$ cat src/rtl/fpu_q_pkg.sv
// Shared types and constants for the FPU result queue.
//   fpu_unit_e    : binary index of the FPU unit that produced a result
//   FLG_*         : bit positions inside the 5-bit {NV,DZ,OF,UF,NX} flag field
//   fpu_q_entry_t : one queued result {data, flags, unit}
package fpu_q_pkg;

  localparam int unsigned Q_DATA_W = 32;
  localparam int unsigned Q_NUM_U  = 11;
  localparam int unsigned FLAG_W   = 5;
  localparam int unsigned UNIT_W   = 4;

  localparam int unsigned FLG_NV = 4;
  localparam int unsigned FLG_DZ = 3;
  localparam int unsigned FLG_OF = 2;
  localparam int unsigned FLG_UF = 1;
  localparam int unsigned FLG_NX = 0;

  typedef enum logic [UNIT_W-1:0] {
    FCLASS  = 4'd0,
    CMP     = 4'd1,
    MINMAX  = 4'd2,
    SGNJ    = 4'd3,
    CVT_F2I = 4'd4,
    CVT_I2F = 4'd5,
    ADD     = 4'd6,
    MUL     = 4'd7,
    FMA     = 4'd8,
    DIV     = 4'd9,
    SQRT    = 4'd10
  } fpu_unit_e;

  typedef struct packed {
    logic [Q_DATA_W-1:0] data;
    logic [FLAG_W-1:0]   flags;
    fpu_unit_e           unit;
  } fpu_q_entry_t;

endpackage

$ cat src/rtl/fpu_q_onehot_enc.sv
// Lowest-set-bit encoder for the unit-valid vector.
//   onehot : unit-valid vector (normally one-hot; extra bits are ignored)
//   idx    : index of the lowest set bit, 0 when none set
//   hit    : any bit set
module fpu_onehot_enc
  import fpu_q_pkg::*;
#(
  parameter int unsigned NUM_U = Q_NUM_U
) (
  input  logic [NUM_U-1:0]  onehot,
  input  logic              unused_tie,
  output logic [UNIT_W-1:0] idx,
  output logic              hit
);

  // Scan high to low so the lowest set bit is the last (winning) assignment.
  always_comb begin
    idx = '0;
    hit = |onehot;
    for (int i = int'(NUM_U) - 1; i >= 0; i--) begin
      if (onehot[i]) idx = UNIT_W'(i);
    end
  end

endmodule

$ cat src/rtl/fpu_result_queue.sv
// Result queue behind the FPU: buffers completed results in a FWFT FIFO,
// keeps sticky fflags / overflow state and drives a level interrupt.
//   clk, rst                       : clock, async active-high reset
//   res_valid/res_data/res_flags   : incoming result (push when any valid bit set)
//   pop                            : dequeue head
//   clr_flags                      : clear sticky fflags and ovf
//   irq_en                         : interrupt enable
//   rd_data/rd_unit/rd_flags       : head entry, zero while empty
//   empty/full/count               : occupancy status
//   fflags/ovf/irq                 : sticky flags, drop indicator, interrupt
module fpu_result_queue
  import fpu_q_pkg::*;
#(
  parameter int unsigned DEPTH  = 4,
  parameter int unsigned DATA_W = Q_DATA_W,
  parameter int unsigned NUM_U  = Q_NUM_U
) (
  input  logic                   clk,
  input  logic                   rst,
  input  logic [NUM_U-1:0]       res_valid,
  input  logic [DATA_W-1:0]      res_data,
  input  logic [FLAG_W-1:0]      res_flags,
  input  logic                   pop,
  input  logic                   clr_flags,
  input  logic                   irq_en,
  output logic [DATA_W-1:0]      rd_data,
  output logic [UNIT_W-1:0]      rd_unit,
  output logic [FLAG_W-1:0]      rd_flags,
  output logic                   empty,
  output logic                   full,
  output logic [$clog2(DEPTH):0] count,
  output logic [FLAG_W-1:0]      fflags,
  output logic                   ovf,
  output logic                   irq
);

  localparam int unsigned AW    = $clog2(DEPTH);
  localparam int unsigned PTR_W = AW + 1;

  logic [PTR_W-1:0]  wr_ptr_q, wr_ptr_d;
  logic [PTR_W-1:0]  rd_ptr_q, rd_ptr_d;
  logic [FLAG_W-1:0] fflags_q, fflags_d;
  logic              ovf_q, ovf_d;
  logic              irq_q, irq_d;
  fpu_q_entry_t      mem_q [DEPTH];
  fpu_q_entry_t      mem_d [DEPTH];

  logic [UNIT_W-1:0] enc_idx;
  logic              push_req;
  logic              q_empty, q_full;
  logic              do_pop, do_push, drop;
  fpu_q_entry_t      new_entry, head;

  fpu_onehot_enc #(.NUM_U(NUM_U)) u_enc (
    .onehot     (res_valid),
    .unused_tie (1'b0),
    .idx        (enc_idx),
    .hit        (push_req)
  );

  // Extra pointer MSB distinguishes full from empty when the index bits match.
  assign q_empty = (wr_ptr_q == rd_ptr_q);
  assign q_full  = (wr_ptr_q[AW] != rd_ptr_q[AW]) && (wr_ptr_q[AW-1:0] == rd_ptr_q[AW-1:0]);

  // A pop frees a slot in the same cycle, so a full queue still accepts push+pop.
  assign do_pop  = pop & ~q_empty;
  assign do_push = push_req & (~q_full | do_pop);
  assign drop    = push_req & q_full & ~do_pop;

  assign new_entry = '{data:  Q_DATA_W'(res_data),
                       flags: res_flags,
                       unit:  fpu_unit_e'(enc_idx)};
  assign head      = mem_q[rd_ptr_q[AW-1:0]];

  // Next-state for pointers, storage and sticky status.
  always_comb begin
    wr_ptr_d = wr_ptr_q;
    rd_ptr_d = rd_ptr_q;
    mem_d    = mem_q;
    if (do_push) begin
      mem_d[wr_ptr_q[AW-1:0]] = new_entry;
      wr_ptr_d = wr_ptr_q + PTR_W'(1);
    end
    if (do_pop) rd_ptr_d = rd_ptr_q + PTR_W'(1);
    // Flags accumulate on every attempt, including dropped results; a set wins over a clear.
    fflags_d = (clr_flags ? '0 : fflags_q) | (push_req ? res_flags : '0);
    ovf_d    = (clr_flags ? 1'b0 : ovf_q) | drop;
    // Built from next-state so irq rises together with the first entry.
    irq_d    = irq_en & ((wr_ptr_d != rd_ptr_d) | ovf_d);
  end

  always_ff @(posedge clk or posedge rst) begin
    if (rst) begin
      wr_ptr_q <= '0;
      rd_ptr_q <= '0;
      fflags_q <= '0;
      ovf_q    <= 1'b0;
      irq_q    <= 1'b0;
    end else begin
      wr_ptr_q <= wr_ptr_d;
      rd_ptr_q <= rd_ptr_d;
      fflags_q <= fflags_d;
      ovf_q    <= ovf_d;
      irq_q    <= irq_d;
    end
  end

  // Storage carries no reset; validity is tracked by the pointers alone.
  always_ff @(posedge clk) begin
    mem_q <= mem_d;
  end

  assign rd_data  = q_empty ? '0 : DATA_W'(head.data);
  assign rd_unit  = q_empty ? '0 : UNIT_W'(head.unit);
  assign rd_flags = q_empty ? '0 : head.flags;
  assign empty    = q_empty;
  assign full     = q_full;
  assign count    = wr_ptr_q - rd_ptr_q;
  assign fflags   = fflags_q;
  assign ovf      = ovf_q;
  assign irq      = irq_q;

endmodule

$ cat config.mk
export PLATFORM = asap7
export DESIGN_NAME = fpu_result_queue
export DESIGN_NICKNAME = d
export VERILOG_FILES = /design/src/rtl/fpu_q_pkg.sv /design/src/rtl/fpu_q_onehot_enc.sv /design/src/rtl/fpu_result_queue.sv
export SDC_FILE = /design/constraint.sdc
export NUM_CORES = 1
export LEC_CHECK = 0
export BUFFER_PORTS_ARGS = -buffer_cell BUFx4_ASAP7_75t_R
export CAP_MARGIN = 15
export CORE_MARGIN = 2
export CORE_UTILIZATION = 52
export CORNER = TC
export DETAILED_ROUTE_END_ITERATION = 6
export PLACE_DENSITY = 0.74
export SLEW_MARGIN = 10
export SYNTH_ARGS = -nofsm -noshare
export SYNTH_HDL_FRONTEND = slang
export SYNTH_SLANG_ARGS = --single-unit
$ cat constraint.sdc
# times in ps, capacitances in fF
create_clock -name clk -period 400 [get_ports clk]
set_clock_uncertainty 5 [all_clocks]
set_input_delay 0 -clock clk [delete_from_list [all_inputs] [get_ports clk]]
set_output_delay 0 -clock clk [all_outputs]
set_load 5 [all_outputs]
## Word level (Yosys, flattened, before mapping)

Index checks and enable logic that the tools add are counted.
Widths: inputs -> output; s select.

- Register bits: 177
- Input port bits: 53
- Logic and storage cells: 69

- $add $sub $neg: 3
- Magnitude comparators: 3
- Eq/ne operators: 4
- Mux-type cells: 25
- Bitwise logic cells: 14
- Reduce and logical (&&, ||, !) cells: 3

Operator list:

| operator | count |
|---|---|
| $bwmux 164 | 1 |
| $mux 41 | 3 |
| $bmux 41 s2 | 1 |
| $demux 41 s2 | 1 |
| $mux 4 | 12 |
| $mux 32 | 1 |
| $mux 5 | 3 |
| $reduce_or 11->1 | 1 |
| $add 3x1->3 const B | 2 |
| $ge 3x3->1 const B | 2 |
| $mux 3 | 2 |
| $not 2->3 | 2 |
| $and 1x1->1 | 5 |
| $or 5x5->5 | 1 |
| $eq 3x3->1 | 1 |
| $lt 3x1->1 const B | 1 |
| $ne 3x3->1 | 1 |
| $not 1->1 | 3 |
| $or 1x1->1 | 3 |
| $sub 3x3->3 | 1 |
| $eq 2x2->1 | 1 |
| $logic_and 1x1->1 | 2 |
| $mux 1 | 1 |
| $ne 1x1->1 | 1 |

## Logic depth before layout (Yosys ltp)

- Depth in word-level cells: 12
- Depth in mapped cells: 9

## Hierarchy

A second synthesis with hierarchy kept.

- Cells, all modules: 967
- Area, all modules: 123.361 µm²

By module, submodules not included:

| module | instances | cells an instance | area an instance (µm²) | sequential area each (µm²) |
|---|---|---|---|---|
| fpu_result_queue | 1 | 945 | 121.364 | 52.750 |
| fpu_onehot_enc | 1 | 22 | 1.997 | 0.000 |

## Worst setup path after synthesis

OpenSTA, ideal clock, no wires.

- Path kind: reg2reg
- From: register rd_ptr_q[0]
- To: register mem_q[82] (netlist bit)
- Setup time: 19.8 ps
- Data arrival time: 301.5 ps
- Data required time: 375.2 ps
- Path slack: 73.7 ps
- Stages on the path, launching flop included: 10
- Path buffers: 3
- Cells stage by stage: DFFASRHQNx1 > BUFx3 > XOR2x2 > OR4x2 > AND3x1 > AND2x2 > BUFx6f > BUFx12f > NOR2x1 > AO31x2

- Word-level cells in the longest chain between the ends: 5
- Elaborated cells between the ends (all ways): 8

RTL lines:

| what | RTL line | RTL |
|---|---|---|
| start, declared | fpu_result_queue.sv:41 | `logic [PTR_W-1:0] rd_ptr_q, rd_ptr_d;` |
| start signal, assigned | fpu_result_queue.sv:101 | `rd_ptr_q <= rd_ptr_d;` |
| $eq 3x3->1 / $eq 2x2->1 (equally long branches) | fpu_result_queue.sv:62, fpu_result_queue.sv:63 |  |
| $not 1->1 / $logic_and 1x1->1 (equally long branches) | fpu_result_queue.sv:66, fpu_result_queue.sv:63 |  |
| $and 1x1->1 / $not 1->1 (equally long branches) | fpu_result_queue.sv:66, fpu_result_queue.sv:67 |  |
| $or 1x1->1 * | fpu_result_queue.sv:67 | `assign do_push = push_req & (~q_full \| do_pop);` |
| $and 1x1->1 * | fpu_result_queue.sv:67 |  |
| end signal, assigned | fpu_result_queue.sv:110 | `mem_q <= mem_d;` |
| end, declared | fpu_result_queue.sv:45 | `fpu_q_entry_t mem_q [DEPTH];` |

Every way passes the cells marked *; elsewhere a longest branch is shown, timed or not.
A chain may end at the register's enable or synchronous reset.

## Final worst setup path

- From: register rd_ptr_q[0]
- To: output port rd_data[31]

- Word-level cells in the longest chain between the ends: 5
- Elaborated cells between the ends (all ways): 6

RTL lines:

| what | RTL line | RTL |
|---|---|---|
| $not 2->3 (not written as such) | fpu_result_queue.sv:73 | `assign head = mem_q[rd_ptr_q[AW-1:0]];` |
| $bmux 41 s2 | fpu_result_queue.sv:73 |  |
| $mux 41 (not written as such) (2 in series) | fpu_result_queue.sv:73 |  |
| $mux 32 * | fpu_result_queue.sv:113 | `assign rd_data = q_empty ? '0 : DATA_W'(head.data);` |
| end, declared | fpu_result_queue.sv:26 | `output logic [DATA_W-1:0] rd_data,` |

Every way passes the cells marked *; elsewhere a longest branch is shown, timed or not. The select of a mux whose other input is x is not followed.

==> flow_summary.yaml <==
logic_synthesis:
  synth_seq_cells: 177
  async_flop_share: 0.0734
  synth_xor_area_frac: 0.0172
  yosys.area_share.simple: 0.195
  synth_comb_area_leader: "compound AO/OA/AOI/OAI gates"
  synth_fa_ha_area_frac: 0.00166
  synthFlopType: "DFFHQNx1"
  netlist_area_um2: 123
  netlist_instances: 944
  syn_area_per_cell_um2: 0.131
  synth_compound_area_frac: 0.263
  synth_seq_area_share: 0.428
  yosysUniqueCellTypes: 36
  yosys_warnings: 1
global_route:
  grt-ovfl-total: 0
  grt_start_max_net_pins: 168
  grt_pass1_vias: 8215
  grtUsageTotal: 0.0772
  grt_pass1_wl_um: 3950
setup_path:
  crit_arrival_ps: 372
  crit_chain: "BUFx8 > INVx3 > BUFx4f > OA211x2 > OA21x2 > BUFx4"
  critPathLaunchType: "flop"
  crit_fanout: 45
  end_kind: "output port"
  required_ps: 395
  crit_type: "flop to output port"
  slowest_delay_ps: 63
  slowest_stage: "DFFASRHQNx1"
clock_network:
  tritoncts: "built"
  cts.sinks: 177
  cts_buffers: 17
  cts_setup_buffers: 0
  root_buffer: "BUFx4"
  h-tree-depth: 4
  clock_latency_ps: 85
  clockBufferDepth: 2
  path_clk_slew_ps: 17
sta:
  hold_violations: 0
  maxSlewHeadroom: 0.504
  rsz0062_at_grt: "no"
  finalCriticalPeriod_ps: 377
  setup_viol: 0
  slew_violations: 0
  post-route-period-util: 0.944
  finalSetupTns_ps: 0
  whs_ps: 5.60
  worstMarginPinSlew_ps: 159
  max_freq_ghz: 2.65
  worst_slack_ps: 22.6
final_layout:
  drive_gt1_frac: 0.483
  area_growth_pct: 25.3
  antenna_cells: 0
  nets: 1301
  final_area_um2: 154
die:
  start_util: 0.532
  die_area_um2: 376
  chipWidth_um: 19.4
  io_pins: 106
  dieHeight_um: 19.4
  core_area_um2: 232
  rows: 56
worst_hold_path:
  holdCritPathClass: "input pin to flop"
placed_design:
  port_buffers: 105
  pre_cts_ws_ps: 50.6
  routabilityCongestion: 0.531
  place_area_um2: 132
  dp_hpwl_um: 1450
routing:
  vias: 8839
  wl_m3_um: 1120
  wl_m2_um: 1010
  drc: 0
  wl_per_cell_um: 1.75
  wl_m4_um: 206
  drt_iter0_drc: 200
  drtAntennaViolNets: 0
  firstDrtPassIters: 3
  vias_per_cell: 6.44
  wl_um: 2400
flow_run:
  maxCapViolCount: 0
run_status:
  outcome: "finished, final reports clean"
cells by family after synthesis:
group                    count (synthesis)
XOR/XNOR                                13
adder cells (fa/ha/maj)                  1
buffers and inverters                  175
other                                    1
flip-flops                             177
AND/OR/NAND/NOR                        271
AO/OA/AOI/OAI                          306
registers in the layout (all words and copies together) (netlist names):
register / count
ovf: 1
wr_ptr_q: 3
rd_ptr_q: 3
mem_q: 164
irq: 1
fflags: 5
stage by stage:
step                utilization  instances
finish                    0.666       1372
detailed placement        0.571       1118
CTS                       0.665       1372
global route              0.666       1372
global placement          0.571       1118
floorplan                     -        956
per-layer routing:
metal,track usage,share of wire,vias up
M3,0.147,0.47,404
M5,0.0184,0.026,0
M6,0,0,0
M2,0.183,0.42,4685
M4,0.0275,0.086,67
M7,0,0,-
M1,-,-,3683
Yosys cell counts (2+ instances only):
master,n,area (um2)
AO31x2,4,0.933
INVx1,105,4.59
DFFASRHQNx1,13,4.93
AO22x1,5,0.656
XOR2x2,3,0.481
OR3x1,3,0.262
OA21x2,42,4.29
AO21x1,82,7.17
BUFx2,35,2.55
XNOR2x2,8,1.28
AOI211x1,3,0.525
BUFx4f,3,0.350
OA211x2,84,9.80
OA31x2,2,0.437
BUFx12f,3,0.787
AND3x1,4,0.350
NAND2x1,85,7.44
BUFx6f,14,2.04
AO21x2,82,8.37
OR4x1,3,0.306
NOR2x1,164,14.3
AND2x2,5,0.437
DFFHQNx1,164,47.8
BUFx3,15,1.31
NOR2x2,2,0.292
critical path, delay by kind of cell (launching register included):
kind / cells / cell delay, ps
buffers and inverters: 4 / 132
AOI/OAI and AO/OA: 2 / 72
DFF: 1 / 63
path summary, 6_finish.rpt:
check                                  start     endpoint  slack, ps  cells past startpoint
worst max-delay path             rd_ptr_q[0]  rd_data[31]         23                      6
worst min-delay path            res_valid[5]   mem_q[124]          6                      6
worst max register to register   wr_ptr_q[1]   mem_q[156]         34                      8
worst min register to register     mem_q[82]    mem_q[82]         65                      2
max in group asynchronous                rst  wr_ptr_q[0]        351                      7
min in group asynchronous                rst    fflags[0]          8                      7
final cells by class:
cell class	count	area [um2]
Multi-Input combinational cell	591	58.8
Clock buffer	20	3.98
Tie cell	13	0.569
Timing Repair Buffer	342	28.8
Inverter	105	4.62
Tap cell	112	3.27
Sequential cell	177	52.8
Clock inverter	12	1.57
Fill cell	1188	77.5
cells in the final DEF (no fill, tap or decap), types with 4 or more instances in the layout:
cell type | synthesis | routed
AO21x1 | 82 | 82
AND3x1 | 4 | 4
INVx1 | 105 | 104
NOR2x1 | 164 | 164
OA21x2 | 42 | 42
AO31x2 | 4 | 4
BUFx6f | 14 | 5
AO22x1 | 5 | 5
BUFx3 | 15 | 7
OA211x2 | 84 | 84
DFFASRHQNx1 | 13 | 13
BUFx10 | 0 | 19
INVx3 | 0 | 4
XNOR2x2 | 8 | 8
AO21x2 | 82 | 82
TIEHIx1 | 1 | 13
NAND2x1 | 85 | 85
DFFHQNx1 | 164 | 164
BUFx2 | 35 | 222
AND2x2 | 5 | 5
BUFx4 | 0 | 106
repair_timing:
action | CTS | global route
hold buffers | 222 | 0
hold endpoints to repair | 190 | 0
pin swaps | 0 | 1
gates cloned | 0 | 0
endpoints found under the setup margin | 43 | 34
resized for setup | 4 | 5
Power is not shown: default switching activity piles up to over one toggle a cycle in this logic, so the estimate is an artifact.
